==> src/rtl/wirelog_pkg.sv <==
// Shared types and helpers for the wire-logic gate/trigger datapath.
package wirelog_pkg;

  localparam int N_GATES_DEF = 16;
  localparam int ID_W_DEF    = $clog2(N_GATES_DEF);

  typedef logic [ID_W_DEF-1:0] gate_id_t;

  // Index of the lowest set bit; returns 0 for an all-zero vector.
  function automatic int unsigned lowest_set(input logic [63:0] v);
    int unsigned idx;
    idx = 0;
    for (int i = 63; i >= 0; i--) begin
      if (v[i]) idx = i;
    end
    return idx;
  endfunction

endpackage

==> src/rtl/gate_trig_fifo.sv <==
// Single-clock ordering FIFO for gate IDs; pointers carry an extra wrap bit so
// full and empty are distinguishable at any depth.
module gate_trig_fifo
  import wirelog_pkg::*;
#(
  parameter int DEPTH = N_GATES_DEF,
  parameter int W     = ID_W_DEF
) (
  input  logic         clk,
  input  logic         rst,
  input  logic         push,
  input  logic         pop,
  input  logic [W-1:0] din,
  output logic [W-1:0] dout,
  output logic         empty,
  output logic         full
);

  localparam int AW = (DEPTH > 1) ? $clog2(DEPTH) : 1;

  logic [AW:0]  wr_ptr_q, wr_ptr_d;
  logic [AW:0]  rd_ptr_q, rd_ptr_d;
  logic [W-1:0] mem_q [DEPTH];
  logic         wr_en;

  function automatic logic [AW:0] ptr_inc(input logic [AW:0] p);
    if (p[AW-1:0] == AW'(DEPTH - 1)) return {~p[AW], {AW{1'b0}}};
    return p + (AW+1)'(1);
  endfunction

  always_comb begin
    empty    = (wr_ptr_q == rd_ptr_q);
    full     = (wr_ptr_q[AW] != rd_ptr_q[AW]) && (wr_ptr_q[AW-1:0] == rd_ptr_q[AW-1:0]);
    dout     = mem_q[rd_ptr_q[AW-1:0]];
    // A pop frees the head slot this cycle, so push is still legal when full.
    wr_en    = push && (!full || pop);
    wr_ptr_d = wr_en ? ptr_inc(wr_ptr_q) : wr_ptr_q;
    rd_ptr_d = (pop && !empty) ? ptr_inc(rd_ptr_q) : rd_ptr_q;
  end

  always_ff @(posedge clk) begin
    if (rst) begin
      wr_ptr_q <= '0;
      rd_ptr_q <= '0;
    end else begin
      wr_ptr_q <= wr_ptr_d;
      rd_ptr_q <= rd_ptr_d;
    end
  end

  always_ff @(posedge clk) begin
    if (wr_en) mem_q[wr_ptr_q[AW-1:0]] <= din;
  end

  a_no_push_when_full: assert property (@(posedge clk) disable iff (rst) !(push && full && !pop));

endmodule

==> src/rtl/gate_trigger_queue.sv <==
// Serialises one-cycle gate fire pulses into an ordered stream of gate IDs for
// the wire-propagation engine, with drain (idle) and re-fire (dup_err) status.
module gate_trigger_queue
  import wirelog_pkg::*;
#(
  parameter int N_GATES    = N_GATES_DEF,
  parameter int ID_W       = $clog2(N_GATES),
  parameter int FIFO_DEPTH = N_GATES
) (
  input  logic               clk,
  input  logic               logic_reset,
  input  logic [N_GATES-1:0] gate_pulse,
  output logic               trig_valid,
  input  logic               trig_ready,
  output logic [ID_W-1:0]    trig_id,
  output logic               idle,
  output logic               dup_err
);

  logic [N_GATES-1:0] pending_q, pending_d;
  logic [N_GATES-1:0] in_queue_q, in_queue_d;
  logic               dup_err_q, dup_err_d;

  logic [N_GATES-1:0] in_flight, pop_mask, stage_mask, accept;
  logic [ID_W-1:0]    stage_id, fifo_dout;
  logic               fifo_push, fifo_pop, fifo_empty, fifo_full;

  always_comb begin
    trig_valid = !fifo_empty;
    trig_id    = fifo_empty ? '0 : fifo_dout;
    fifo_pop   = trig_valid && trig_ready;
    pop_mask   = fifo_pop ? (N_GATES'(1) << trig_id) : '0;

    // A gate popped this cycle is no longer in flight, so it may re-fire now.
    in_flight  = (pending_q | in_queue_q) & ~pop_mask;
    accept     = gate_pulse & ~in_flight;

    fifo_push  = |pending_q;
    stage_id   = ID_W'(lowest_set(64'(pending_q)));
    stage_mask = fifo_push ? (N_GATES'(1) << stage_id) : '0;

    pending_d  = (pending_q & ~stage_mask) | accept;
    in_queue_d = (in_queue_q & ~pop_mask) | stage_mask;
    dup_err_d  = dup_err_q || (|(gate_pulse & in_flight));

    idle       = (pending_q == '0) && fifo_empty && (gate_pulse == '0);
    dup_err    = dup_err_q;
  end

  always_ff @(posedge clk) begin
    if (logic_reset) begin
      pending_q  <= '0;
      in_queue_q <= '0;
      dup_err_q  <= 1'b0;
    end else begin
      pending_q  <= pending_d;
      in_queue_q <= in_queue_d;
      dup_err_q  <= dup_err_d;
    end
  end

  gate_trig_fifo #(
    .DEPTH (FIFO_DEPTH),
    .W     (ID_W)
  ) u_fifo (
    .clk   (clk),
    .rst   (logic_reset),
    .push  (fifo_push),
    .pop   (fifo_pop),
    .din   (stage_id),
    .dout  (fifo_dout),
    .empty (fifo_empty),
    .full  (fifo_full)
  );

endmodule

==> config.mk <==
export PLATFORM = ihp-sg13g2
export DESIGN_NAME = gate_trigger_queue
export DESIGN_NICKNAME = d
export VERILOG_FILES = /design/src/rtl/wirelog_pkg.sv /design/src/rtl/gate_trig_fifo.sv /design/src/rtl/gate_trigger_queue.sv
export SDC_FILE = /design/constraint.sdc
export NUM_CORES = 1
export LEC_CHECK = 0
export BUFFER_PORTS_ARGS = -buffer_cell sg13g2_buf_2
export CAP_MARGIN = 20
export CORE_MARGIN = 25
export CORE_UTILIZATION = 35
export CTS_CLUSTER_SIZE = 8
export DETAILED_ROUTE_END_ITERATION = 10
export GPL_TIMING_DRIVEN = 0
export PLACE_DENSITY = 0.59
export SLEW_MARGIN = 30
export SYNTH_ARGS = -nofsm -noshare
export SYNTH_HDL_FRONTEND = slang
export SYNTH_SLANG_ARGS = --single-unit
==> constraint.sdc <==
create_clock -name clk -period 2.1 [get_ports clk]
set_input_delay 0.315 -clock clk [delete_from_list [all_inputs] [get_ports clk]]
set_output_delay 0.315 -clock clk [all_outputs]
set_load 0.005 [all_outputs]
Yosys cells after proc, flatten, opt, wreduce, memory -nomap -nowiden

Memories as Yosys holds them, arrays and structs flattened. A register that Yosys moved wholly into a read port is not among the register bits.
Index checks and enable logic that the tools add are counted.
W data, S select, Z words.

Add/sub/neg operators: 2
Equal/unequal tests: 5
Shift operators: 2
Muxes and demuxes: 29
Bitwise logic cells: 13
Reduce and logical (&&, ||, !) cells: 14

Operators with widths:

| operator               | count |
|---|---|
| $and A16 B16 Y16       | 5 |
| $mux W4                | 19 |
| $not A16 Y16           | 3 |
| $or A16 B16 Y16        | 3 |
| $logic_not A16 Y1      | 2 |
| $mux W16               | 2 |
| $reduce_or A16 Y1      | 2 |
| $shl A1 B4 Y16 const A | 2 |
| $mux W5                | 4 |
| $add A5 B1 Y5 const B  | 2 |
| $eq A4 B4 Y1 const B   | 2 |
| $logic_and A1 B1 Y1    | 6 |
| $eq A5 B5 Y1           | 1 |
| $eq A4 B4 Y1           | 1 |
| $mux W1                | 4 |
| $logic_not A1 Y1       | 2 |
| $logic_or A1 B1 Y1     | 2 |
| $not A1 Y1             | 2 |
| $ne A1 B1 Y1           | 1 |

Register bits after elaboration: 43
RAM bits: 64
Output and inout port bits: 7
Logic and storage cells: 71
Memories: 1

Memory list:

| memory       | depth | bits a word | rd ports | clocked after Yosys merged registers in | write ports | RTL line             | source |
|---|---|---|---|---|---|---|---|
| u_fifo.mem_q | 16    | 4           | 1        | 1                                       | 1           | gate_trig_fifo.sv:23 | `logic [W-1:0] mem_q [DEPTH];` |

Longest topological paths before layout

Gate-level depths: netlist (run 1).

Depth after elaboration: 21
Gate-level depth with buffers: 13
Gate-level depth less buffers: 9

Modules after synthesis

Synthesis (run 1) repeated with hierarchy kept, for this count alone.

Cell total of the unflattened synthesis: 579
Area, all modules: 10812.7 um^2

By module, submodules not included:

| module             | times used | cells each | area an instance (um^2) | sequential area each (um^2) |
|---|---|---|---|---|
| gate_trig_fifo     | 1          | 293        | 6952.5                  | 3821.1 |
| gate_trigger_queue | 1          | 286        | 3860.2                  | 1616.6 |

Worst setup path after synthesis (run 1)

No wires, ideal clock.

Kind: flip-flop to flip-flop
Start point: reg (tool-made name)
End point: reg dup_err_q (netlist: dup_err)
Data arrival time: 1.544 ns
Required time: 1.974 ns
Slack: 0.430 ns
Cell stages (with the launch flop): 12
Path buffers: 2
Clock period less this slack: 1.670 ns
Path through: dfrbpq_1 -> buf_16 -> buf_16 -> mux4_1 -> mux2_1 -> mux2_2 -> nor3_2 -> nand3_1 -> nand2b_2 -> nand4_1 -> nor4_2 -> a21oi_1

RTL lines:

| item                   | RTL line                 | source |
|---|---|---|
| end signal: assignment | gate_trigger_queue.sv:58 | `dup_err_q <= dup_err_d;` |
| end: declaration       | gate_trigger_queue.sv:22 | `logic dup_err_q, dup_err_d;` |

==> results of run 1 <==
[cells in the mapped netlist]
| cell type | n | area (sq um) |
|---|---|---|
| sg13g2_or4_1 | 2 | 29.0 |
| sg13g2_nand3_1 | 10 | 90.7 |
| sg13g2_xnor2_1 | 6 | 87.1 |
| sg13g2_mux2_2 | 1 | 20.0 |
| sg13g2_or3_1 | 5 | 63.5 |
| sg13g2_dfrbpq_1 | 111 | 5440 |
| sg13g2_nand4_1 | 4 | 43.5 |
| sg13g2_mux2_1 | 52 | 943 |
| sg13g2_nor2b_1 | 12 | 109 |
| sg13g2_xor2_1 | 7 | 102 |
| sg13g2_and2_1 | 8 | 72.6 |
| sg13g2_nor3_2 | 1 | 16.3 |
| sg13g2_tiehi | 1 | 7.26 |
| sg13g2_buf_4 | 6 | 87.1 |
| sg13g2_a21oi_2 | 1 | 14.5 |
| sg13g2_nor4_1 | 9 | 98.0 |
| sg13g2_o21ai_1 | 62 | 562 |
| sg13g2_nand2_1 | 58 | 421 |
| sg13g2_inv_1 | 14 | 76.2 |
| sg13g2_buf_1 | 21 | 152 |
| sg13g2_or2_1 | 10 | 90.7 |
| sg13g2_nor3_1 | 6 | 54.4 |
| sg13g2_buf_16 | 2 | 90.7 |
| sg13g2_buf_8 | 1 | 23.6 |
| sg13g2_nand3b_1 | 2 | 25.4 |
| sg13g2_buf_2 | 7 | 63.5 |
| sg13g2_and3_1 | 1 | 12.7 |
| sg13g2_nor2_1 | 45 | 327 |
| sg13g2_nand2_2 | 6 | 65.3 |
| sg13g2_a21oi_1 | 25 | 227 |
| sg13g2_nand2b_1 | 11 | 99.8 |
| sg13g2_a22oi_1 | 18 | 195 |
| sg13g2_a21o_1 | 3 | 38.1 |
| sg13g2_nor2_2 | 5 | 54.4 |
| sg13g2_a221oi_1 | 1 | 14.5 |
| sg13g2_nor4_2 | 2 | 43.5 |
| sg13g2_nand2b_2 | 1 | 14.5 |
| sg13g2_mux4_1 | 18 | 686 |
[worst max path at each step]
stage / startpoint / slack (ps) / depth (start not counted) / endpoint
2_1_floorplan: register / 430 / 11 / dup_err
3_3_place_gp: register / 70 / 10 / dup_err
3_5_place_dp: register / -400 / 12 / dup_err
4_1_cts: register / 10 / 12 / dup_err
5_1_grt: register / 0.6 / 12 / dup_err
6_report: register / 110 / 12 / dup_err
[final cells by class]
class                   count  share of cell area
plain buffers              37              0.0329
clock inverters             1            0.000429
multi-input cells         392               0.365
inverters                  14             0.00600
clock buffers              17              0.0590
repair buffers             64              0.0447
tie cells                 111              0.0634
flip-flops and latches    111               0.428
[sequential cells by signal, indices dropped and copies added, names as in the netlist, named ones only]
register and cells:
u_fifo.mem_q 64, in_queue_q 16, pending_q 16, u_fifo.rd_ptr_q 5, u_fifo.wr_ptr_q 5, dup_err 1
[layer usage]
metal	vias to the layer above	part of all wire
Metal2	2060	0.51
Metal5	-	0
Metal4	0	0.050
Metal1	2332	-
Metal3	120	0.43
[logic make-up after synthesis]
family	Yosys count	share of synthesized area
muxes	71	0.156
other	1	0.000687
DFF	111	0.515
xor gates and xnor gates	13	0.0179
AOI/OAI and AO/OA	110	0.0996
buffers and inverters	51	0.0467
and+or+nand+nor	198	0.164
[timing repair]
item,4_1_cts,5_1_grt
pin swaps,2,15
resized for setup,6,8
hold buffers,0,0
setup buffers,4,17
setup endpoints to repair,19,21
[power breakdown]
| part | switching (mW) | internal, mW |
|---|---|---|
| sequential | 0.140 | 3.37 |
| clock | 0.598 | 1.14 |
| combinational | 0.829 | 0.645 |
[worst max-delay path, delay by kind of cell (launching register included)]
kind / cells / cell delay, ps
multiplexers: 3 / 500
AND/OR/NAND/NOR: 5 / 830
buffers and inverters: 3 / 240
flip-flops: 1 / 200
AO/OA/AOI/OAI: 1 / 90
==> insert_results.sql, run 1 <==
INSERT INTO impl_metrics (metric_group, metric, value, unit) VALUES
('timing', 'clock_period_minus_worst_slack', '1990', 'ps'),
('setup_path', 'critical-path-slowest-cell', 'sg13g2_mux4_1', ''),
('timing', 'drv_fanout', '1', ''),
('synthesis', 'ys_seq_elements', '111', ''),
('finish', 'areaGrowthSynthToFinish', '20.3', '%'),
('routing', 'drt-initial-drc-count', '241', ''),
('die', 'initial_core_util', '0.359', ''),
('power_and_ir_drop', 'total_power', '6.73', 'mW'),
('die', 'chipHeight', '224', 'um'),
('synthesis', 'synth_cells', '555', ''),
('die', 'top_level_ports', '26', ''),
('synthesis', 'postSynthAreaPerCell', '19.0', 'sq um'),
('setup_path', 'timing.reg2reg.worst_path_depth', '12', ''),
('cts', 'cts-root-buf', 'sg13g2_buf_8', ''),
('cts', 'insertion_delay', '300', 'ps'),
('setup_path', 'cpPeakStageDelay', '240', 'ps'),
('job', 'timing.max_cap.violations', '0', ''),
('timing', 'report.final.setup_viol', '0', ''),
('finish', 'leading_cell_type_in_the_layout_fill_and_taps_excluded', 'sg13g2_tiehi', ''),
('timing', 'tightestPinTransition', '374', 'ps'),
('timing', 'final_worst_clock_skew', '3.40', 'ps'),
('placed_design', 'area_after_detailed_placement', '11700', 'sq um'),
('min_path', 'worst_hold_path.endpoint', 'pending_q[0]', ''),
('synthesis', 'post_synth_instance_area', '10600', 'sq um'),
('routing', 'drc', '0', ''),
('finish', 'final_design_area_excluding_fillers', '12700', 'sq um'),
('timing', 'setup_total_negative_slack', '0', 'ps'),
('finish', 'fraction_of_final_layout_cells_with_drive_strength_greater_than_1', '0.111', ''),
('die', 'floorplan.core_area', '29400', 'sq um'),
('global_routing', 'grt_busiest_layer', 'Metal2', ''),
('power_and_ir_drop', 'maximum_resistive_drop_on_vdd', '8.02', 'mV'),
('finish', 'layout.cells.most_common_list', 'sg13g2_tiehi (111), sg13g2_dfrbpq_1 (110), sg13g2_o21ai_1 (62)', ''),
('setup_path', 'critPathCaptureType', 'register', ''),
('routing', 'drt_first_pass_iters', '4', ''),
('global_routing', 'grt_util_metal4', '0.000947', ''),
('setup_path', 'reg2reg_to', 'dup_err', ''),
('setup_path', 'path_cells', 'buf_16 > buf_16 > buf_16 > mux4_1 > mux2_1 > mux2_2 > nand2_1 > or3_1 > nand2b_1 > nand4_1 > nor4_2 > a21oi_2', ''),
('min_path', 'worst_hold_path.num_cells', '3', ''),
('die', 'design.die.area', '50000', 'sq um'),
('routing', 'metal2Wirelength', '11.2', 'mm'),
('setup_path', 'path_common_cell', 'sg13g2_buf_16', ''),
('finish', 'post-route-util', '0.432', ''),
('routing', 'routed-wl-metal4', '1.10', 'mm'),
('finish', 'antenna_cells', '0', ''),
('timing', 'period_share', '0.946', ''),
('setup_path', 'critPathRequiredTime', '2270', 'ps'),
('routing', 'detail_route.wl_per_cell', '29.2', 'um'),
('min_path', 'min_from', 'gate_pulse[0]', ''),
('cts', 'cts_inserted_buffers', '17', ''),
('die', 'die-width', '224', 'um'),
('die', 'rows', '45', ''),
('finish', 'final.fill_count', '1744', ''),
('timing', 'final.hold.worst_slack', '193', 'ps'),
('routing', 'via_per_inst', '6.04', ''),
('timing', 'max_slew_margin', '0.851', ''),
('global_routing', 'pin_count_of_the_biggest_net_entering_global_routing', '17', ''),
('timing', 'setup_ws', '114', 'ps'),
('routing', 'vias', '4512', ''),
('cts', 'tritoncts', 'built', ''),
('timing', 'fmax', '504', 'MHz'),
('finish', 'area_of_the_multi_input_gates', '4640', 'sq um'),
('global_routing', 'global_route.overflow_total', '0', ''),
('run_status', 'violations', 'fanout limit', ''),
('timing', 'fin_max_slew_vios', '0', ''),
('placed_design', 'number_of_buffer_cells_added_on_primary_ports', '24', ''),
('setup_path', 'crit_fanout', '8', ''),
('run_status', 'run_status', 'complete, but fails checks', ''),
('timing', 'hold_viol', '0', ''),
('power_and_ir_drop', 'total_leakage_power', '1120', 'nW'),
('setup_path', 'setup.reg_to_reg.worst_slack', '110', 'ps'),
('global_routing', 'grt_pass1_vias', '4613', '');
(Power assumes the default switching activity.)
==> run 2: changes to the inputs <==
- ABC_AREA: unset -> 1
==> run 2 against run 1 <==
Compared with the run above: critical endpoint is now trig_id[3]; total power is 6.6% lower; fmax is 1.7% higher; clock power hardly changed; synthesized area is 2.1% higher; clock skew is 14 ps higher; count of clock-buffer cells in the layout stayed put; the flow still finishes with violations (fanout limit); synthesized cell count is 33% higher; cell area is 2.0% higher; register-to-register slack better by 30 ps.
==> insert_results.sql, run 2 <==
INSERT INTO impl_metrics (metric_group, metric, value, unit) VALUES
('timing', 'final_worst_clock_skew', '17.8', 'ps'),
('synthesis', 'netlist.top_cell.by_area', 'sg13g2_dfrbpq_1', ''),
('cts', 'numClockSinks', '111', ''),
('setup_path', 'path_common_cell', 'sg13g2_buf_16', ''),
('timing', 'setup_ws', '147', 'ps'),
('timing', 'drv_fanout', '1', ''),
('timing', 'period_share', '0.930', ''),
('die', 'design.die.area', '50900', 'sq um'),
('synthesis', 'post-synth-top-count-cell', 'sg13g2_nand2_1', ''),
('min_path', 'worst_hold_path.num_cells', '3', ''),
('global_routing', 'first_pass_grt_wire_length', '34.6', 'mm'),
('finish', 'antenna_cells', '0', ''),
('global_routing', 'pin_count_of_the_biggest_net_entering_global_routing', '17', ''),
('timing', 'report.final.setup_viol', '0', ''),
('die', 'tapCellCount', '0', ''),
('setup_path', 'path_cells', 'buf_16 > inv_8 > buf_16 > buf_16 > buf_2 > a21oi_2 > o21ai_1 > nand3_1 > nand3_1 > buf_1 > a21oi_2 > buf_2', ''),
('placed_design', 'dp_slack', '-269', 'ps'),
('synthesis', 'synth_top_cells_by_area', 'sg13g2_dfrbpq_1 (50%), sg13g2_nand2_1 (13%), sg13g2_o21ai_1 (6.6%)', ''),
('die', 'top_level_ports', '26', ''),
('finish', 'leading_cell_type_in_the_layout_fill_and_taps_excluded', 'sg13g2_nand2_1', ''),
('placed_design', 'place.gp.congestion', '0.496', ''),
('die', 'initial_core_util', '0.355', ''),
('setup_path', 'timing.critical_path.max_delay_family', 'buffers and inverters', ''),
('placed_design', 'dp_hpwl', '17.8', 'mm'),
('cts', 'insertion_delay', '310', 'ps'),
('setup_path', 'worst-endpoint-arrival', '1640', 'ps'),
('timing', 'fmax', '512', 'MHz'),
('finish', 'post-route-util', '0.426', ''),
('finish', 'areaGrowthSynthToFinish', '20.1', '%'),
('timing', 'final.hold.worst_slack', '177', 'ps'),
('cts', 'postCtsHoldBufs', '0', ''),
('cts', 'max_root_sink_buffers', '2', ''),
('setup_path', 'timing.reg2reg.worst_path_depth', '19', ''),
('global_routing', 'global_route.overflow_total', '0', ''),
('timing', 'fin_max_slew_vios', '0', ''),
('synthesis', 'post_synth_most_frequent_cells', 'sg13g2_nand2_1 (193), sg13g2_dfrbpq_1 (111), sg13g2_o21ai_1 (79)', ''),
('cts', 'h_tree_lvl_count', '4', ''),
('timing', 'clock_period_minus_worst_slack', '1950', 'ps'),
('job', 'timing.max_cap.violations', '0', ''),
('setup_path', 'critPathCaptureType', 'output pin', ''),
('run_status', 'violations', 'fanout limit', ''),
('setup_path', 'cpPeakStageDelay', '230', 'ps'),
('routing', 'drt-initial-drc-count', '234', ''),
('routing', 'via_per_inst', '5.55', ''),
('finish', 'fraction_of_final_layout_cells_with_drive_strength_greater_than_1', '0.124', ''),
('synthesis', 'synth_ff_type', 'sg13g2_dfrbpq_1', ''),
('global_routing', 'globalRouteTotalUtil', '0.0607', ''),
('timing', 'tightestPinTransition', '308', 'ps'),
('synthesis', 'post-synth-top-area-fraction', '0.504', ''),
('setup_path', 'crit_path_start_kind', 'register', ''),
('routing', 'ant_nets', '0', ''),
('finish', 'layout.cells.most_common_list', 'sg13g2_nand2_1 (184), sg13g2_tiehi (111), sg13g2_dfrbpq_1 (110)', ''),
('routing', 'vias', '5124', ''),
('cts', 'cts-root-buf', 'sg13g2_buf_8', ''),
('synthesis', 'post_synth_instance_area', '10800', 'sq um'),
('run_status', 'run_status', 'complete, but fails checks', ''),
('timing', 'hold_viol', '0', ''),
('setup_path', 'class_of_the_most_critical_setup_path', 'reg2out', ''),
('routing', 'totalWireLength', '22.6', 'mm'),
('setup_path', 'cp_num_cells', '12', ''),
('finish', 'layout.nets', '944', ''),
('power_and_ir_drop', 'power-per-cell-area', '485', 'nW/um^2'),
('timing', 'setup_total_negative_slack', '0', 'ps'),
('placed_design', 'number_of_buffer_cells_added_on_primary_ports', '24', ''),
('synthesis', 'postSynthAreaPerCell', '14.6', 'sq um'),
('setup_path', 'crit_fanout', '8', ''),
('min_path', 'min-delay-path-class', 'in2reg', ''),
('routing', 'drc', '0', ''),
('cts', 'cts_inserted_buffers', '17', ''),
('cts', 'path_clk_slew', '30', 'ps'),
('die', 'die-width', '226', 'um'),
('synthesis', 'part_of_the_yosys_area_used_for_sequential_elements', '0.504', ''),
('synthesis', 'ys_seq_elements', '111', ''),
('die', 'rows', '46', ''),
('setup_path', 'combined_buffer_and_inverter_count_along_the_critical_path', '7', ''),
('routing', 'detail_route.wl_per_cell', '24.4', 'um'),
('global_routing', 'antenna_found_initial', '0', ''),
('synthesis', 'synth.distinct_cells', '33', ''),
('power_and_ir_drop', 'maximum_resistive_drop_on_vdd', '17.3', 'mV'),
('power_and_ir_drop', 'total_leakage_power', '1140', 'nW'),
('timing', 'max_slew_margin', '0.877', ''),
('global_routing', 'grt_pass1_vias', '5268', ''),
('finish', 'largest_register_ff_count', '64', ''),
('die', 'chipHeight', '226', 'um'),
('cts', 'tritoncts', 'built', ''),
('routing', 'drt_first_pass_iters', '4', ''),
('setup_path', 'critical-path-slowest-cell', 'sg13g2_nand3_1', ''),
('setup_path', 'critPathRequiredTime', '1780', 'ps'),
('die', 'floorplan.core_area', '30400', 'sq um'),
('finish', 'final.fill_count', '1931', ''),
('synthesis', 'synth_cells', '738', ''),
('synthesis', 'yosys_warnings', '1', '');
run 2: worst paths after layout:
path	from	end	slack (ps)
setup / recovery	register	trig_id[3]	150
hold / removal	gate_pulse[0]	pending_q[0]	180
setup reg to reg	register	dup_err	150
hold reg to reg	u_fifo.mem_q[3][1]	u_fifo.mem_q[3][1]	280
run 2: cell type report:
cell class | instances | area [sq um] | area share
flip-flops and latches | 111 | 5440 | 0.420
repair buffers | 58 | 537 | 0.0415
clock inverters | 1 | 5.44 | 0.000420
multi-input cells | 530 | 4590 | 0.355
plain buffers | 28 | 432 | 0.0333
tie cells | 111 | 806 | 0.0622
inverters | 68 | 386 | 0.0298
clock buffers | 17 | 749 | 0.0579
run 2: cells by family (layout without fill, tap and decap cells):
family	Yosys count	count (layout)	share of synthesized area
AO/OA/AOI/OAI	152	152	0.131
XOR/XNOR	5	5	0.00673
buffers and inverters	96	172	0.0759
flip-flops	111	111	0.504
other	1	111	0.000673
AND/OR/NAND/NOR	373	373	0.282
run 2: timing repair:
action | in CTS | in global routing
setup buffers | 8 | 5
endpoints found under the setup margin | 16 | 32
resized for setup | 10 | 26
pin swaps | 6 | 11
endpoints found under the hold margin | 0 | 0
run 2: per-stage QoR:
| stage | cell area (sq um) | instances | power (mW) |
|---|---|---|---|
| after detailed placement | 12000 | 893 | 4.51 |
| final | 12900 | 924 | 6.28 |
| after floorplan | 11600 | 848 | 4.13 |
| after global routing | 12900 | 924 | 6.56 |
| after global placement | 11800 | 872 | 4.46 |
| after CTS | 12800 | 919 | 6.29 |
run 2: routing by layer:
layer	share of wire	wire (um)	track usage
Metal4	0.043	970	0.00300
Metal2	0.47	10600	0.135
Metal3	0.48	10900	0.107
Metal5	0.0031	70	0
run 2: power by group:
| group | internal (mW) | switching [mW] |
|---|---|---|
| registers | 3.30 | 0.115 |
| logic | 0.396 | 0.725 |
| clock network | 1.14 | 0.604 |
run 2: tightest hold or removal path: cells and delay by family:
kind	cells	cell delay, ps
and+or+nand+nor	2	70
buffers and inverters	1	70
==> run 3: changes to the inputs <==
- CORE_UTILIZATION: 35 -> 60
- GPL_TIMING_DRIVEN: 0 -> 1
- PLACE_DENSITY: 0.59 -> 0.89
==> run 3 against run 2 <==
Compared with the run above: the flow still finishes with violations (fanout limit); largest power group unchanged; sequential cell count unchanged; clock power decreased by 39%; cell area decreased by 7.1%; total power decreased by 13%; routed wire length decreased by 15%; die area decreased by 33%; sequential share of layout area increased by 3.2 points; cell count decreased by 2.9%; critical path depth decreased by 2; register-to-register slack improved by 60 ps; critical path type unchanged; clock skew decreased by 11 ps.
==> insert_results.sql, run 3 (synthesis gave the netlist of run 2 again) <==
INSERT INTO impl_metrics (metric_group, metric, value, unit) VALUES
('power_and_ir_drop', 'total_leakage_power', '400', 'nW'),
('setup_path', 'crit_fanout', '8', ''),
('global_routing', 'antenna_found_initial', '0', ''),
('timing', 'drv_fanout', '1', ''),
('routing', 'vias', '5088', ''),
('power_and_ir_drop', 'clkPwrFrac', '0.194', ''),
('cts', 'insertion_delay', '340', 'ps'),
('finish', 'layout.cells.most_common_list', 'sg13g2_nand2_1 (193), sg13g2_tiehi (111), sg13g2_dfrbpq_1 (109)', ''),
('finish', 'fin_cells', '897', ''),
('die', 'chipHeight', '184', 'um'),
('finish', 'seq_area', '5440', 'sq um'),
('routing', 'drt_first_pass_iters', '5', ''),
('power_and_ir_drop', 'power_switching', '1.26', 'mW'),
('setup_path', 'timing.reg2reg.worst_path_depth', '16', ''),
('die', 'initial_core_util', '0.611', ''),
('timing', 'hold_viol', '0', ''),
('routing', 'detail_route.wl_per_cell', '21.3', 'um'),
('die', 'tapCellCount', '0', ''),
('routing', 'drt-initial-drc-count', '305', ''),
('cts', 'post_cts.repair.setup_buffers', '0', ''),
('timing', 'report.final.setup_viol', '0', ''),
('routing', 'metal2Wirelength', '9.31', 'mm'),
('global_routing', 'grt_busiest_layer', 'Metal2', ''),
('timing', 'fmax', '525', 'MHz'),
('cts', 'h_tree_lvl_count', '4', ''),
('timing', 'tightestPinTransition', '318', 'ps'),
('min_path', 'min-delay-path-class', 'in2reg', ''),
('timing', 'max_slew_margin', '0.873', ''),
('global_routing', 'pin_count_of_the_biggest_net_entering_global_routing', '17', ''),
('timing', 'setup_repair_after_global_routing_missed_its_margin', 'no', ''),
('global_routing', 'gr-usage-metal2', '0.185', ''),
('timing', 'fin_max_slew_vios', '0', ''),
('run_status', 'run_status', 'complete, but fails checks', ''),
('timing', 'clock_period_minus_worst_slack', '1910', 'ps'),
('power_and_ir_drop', 'power.switching_fraction', '0.230', ''),
('setup_path', 'worst-endpoint-arrival', '1590', 'ps'),
('power_and_ir_drop', 'power_report.internal_total', '4.21', 'mW'),
('die', 'top_level_ports', '26', ''),
('setup_path', 'critPathCaptureType', 'output pin', ''),
('placed_design', 'place.gp.congestion', '0.493', ''),
('finish', 'largest_register_ff_count', '64', ''),
('cts', 'tritoncts', 'built', ''),
('power_and_ir_drop', 'power-per-cell-area', '455', 'nW/um^2'),
('cts', 'numClockSinks', '111', ''),
('setup_path', 'critPathRequiredTime', '1780', 'ps'),
('finish', 'areaGrowthSynthToFinish', '11.5', '%'),
('routing', 'totalWireLength', '19.1', 'mm'),
('finish', 'layout.nets', '917', ''),
('routing', 'via_per_inst', '5.67', ''),
('placed_design', 'dp_hpwl', '15.2', 'mm'),
('routing', 'ant_nets', '0', ''),
('cts', 'path_clk_slew', '40', 'ps'),
('run_status', 'violations', 'fanout limit', ''),
('global_routing', 'first_pass_grt_wire_length', '31.2', 'mm'),
('finish', 'area_of_the_multi_input_gates', '4520', 'sq um'),
('timing', 'setup_total_negative_slack', '0', 'ps'),
('routing', 'routed-wl-metal4', '762', 'um'),
('die', 'die-width', '184', 'um'),
('cts', 'cts-root-buf', 'sg13g2_buf_4', ''),
('finish', 'leading_cell_type_in_the_layout_fill_and_taps_excluded', 'sg13g2_nand2_1', ''),
('finish', 'final.fill_count', '884', ''),
('min_path', 'worst_hold_path.num_cells', '3', ''),
('finish', 'fraction_of_final_layout_cells_with_drive_strength_greater_than_1', '0.0792', ''),
('job', 'timing.max_cap.violations', '0', ''),
('die', 'floorplan.core_area', '17700', 'sq um'),
('global_routing', 'globalRouteTotalUtil', '0.0786', ''),
('setup_path', 'crit_path_start_kind', 'register', ''),
('cts', 'max_root_sink_buffers', '2', ''),
('power_and_ir_drop', 'maximum_resistive_drop_on_vdd', '6.04', 'mV'),
('die', 'design.die.area', '33900', 'sq um'),
('global_routing', 'global_route.overflow_total', '0', ''),
('cts', 'cts_inserted_buffers', '17', ''),
('routing', 'drc', '0', ''),
('die', 'rows', '35', ''),
('power_and_ir_drop', 'pwr-share-comb', '0.182', ''),
('global_routing', 'grt_util_metal4', '0.000532', ''),
('finish', 'antenna_cells', '0', ''),
('global_routing', 'groute.layer.metal3.usage', '0.134', ''),
('placed_design', 'place.detailed.instances', '879', ''),
('routing', 'metal3WireLength', '9.03', 'mm'),
('global_routing', 'grt_pass1_vias', '5240', ''),
('setup_path', 'class_of_the_most_critical_setup_path', 'reg2out', ''),
('timing', 'period_share', '0.907', ''),
('timing', 'final_worst_clock_skew', '6.33', 'ps'),
('power_and_ir_drop', 'pwr-share-seq', '0.625', ''),
('placed_design', 'number_of_buffer_cells_added_on_primary_ports', '25', '');
==> run 3: changes by cell type in the layout (fill, tap and decap cells not counted), sizes merged <==
cell  before  now
buf      103   76
==> run 3: cell type report <==
class / instances / area share
flip-flops and latches: 111 / 0.452
multi-input cells: 530 / 0.376
tie cells: 111 / 0.0670
repair buffers: 59 / 0.0397
clock buffers: 17 / 0.0326
inverters: 68 / 0.0321
clock inverters: 1 / 0.000452
==> run 3: power groups by stage <==
stage / Clock [mW] / Combinational, mW / Sequential (mW)
after floorplan: 0 / 0.732 / 3.40
after global placement: 0 / 0.952 / 3.45
after detailed placement: 0 / 0.971 / 3.45
after CTS: 1.07 / 0.978 / 3.42
after global routing: 1.15 / 1.12 / 3.45
final: 1.06 / 0.993 / 3.42
==> run 3: repair_timing <==
action	in CTS	in global routing
hold buffers	0	0
resized for setup	0	3
endpoints found under the setup margin	0	2
==> run 3: worst max-delay path: stages (launching register included) <==
cell and delay (ps):
sg13g2_dfrbpq_2 250, sg13g2_buf_1 110, sg13g2_buf_1 150, sg13g2_a21oi_1 100, sg13g2_o21ai_1 60, sg13g2_nand3_1 90
sg13g2_nand3_1 60, sg13g2_nand2_1 150, sg13g2_inv_2 130, sg13g2_nor2_2 70, sg13g2_buf_2 90
==> run 3: per-stage QoR <==
step                      setup slack, ps  hold WS, ps  utilization  total power, mW  cell area (sq um)
after detailed placement              160          281        0.659             4.42              11600
after global placement                158          278        0.659             4.40              11600
final                                 194          141        0.682             5.47              12000
after CTS                             131          126        0.681             5.47              12000
after global routing                 5.85          121        0.682             5.71              12000
after floorplan                       612          266            -             4.13              11600
==> run 3: final timing paths <==
path	start	endpoint	slack, ps
min reg2reg	u_fifo.mem_q[9][1]	u_fifo.mem_q[9][1]	290
min	gate_pulse[0]	pending_q[0]	140
max reg2reg	register	dup_err	210
max	register	trig_id[2]	190
==> run 3: metal layers <==
layer,vias up,share of wire
Metal1,2704,-
Metal2,2250,0.49
Metal3,134,0.47
Metal4,0,0.040
Metal5,-,0
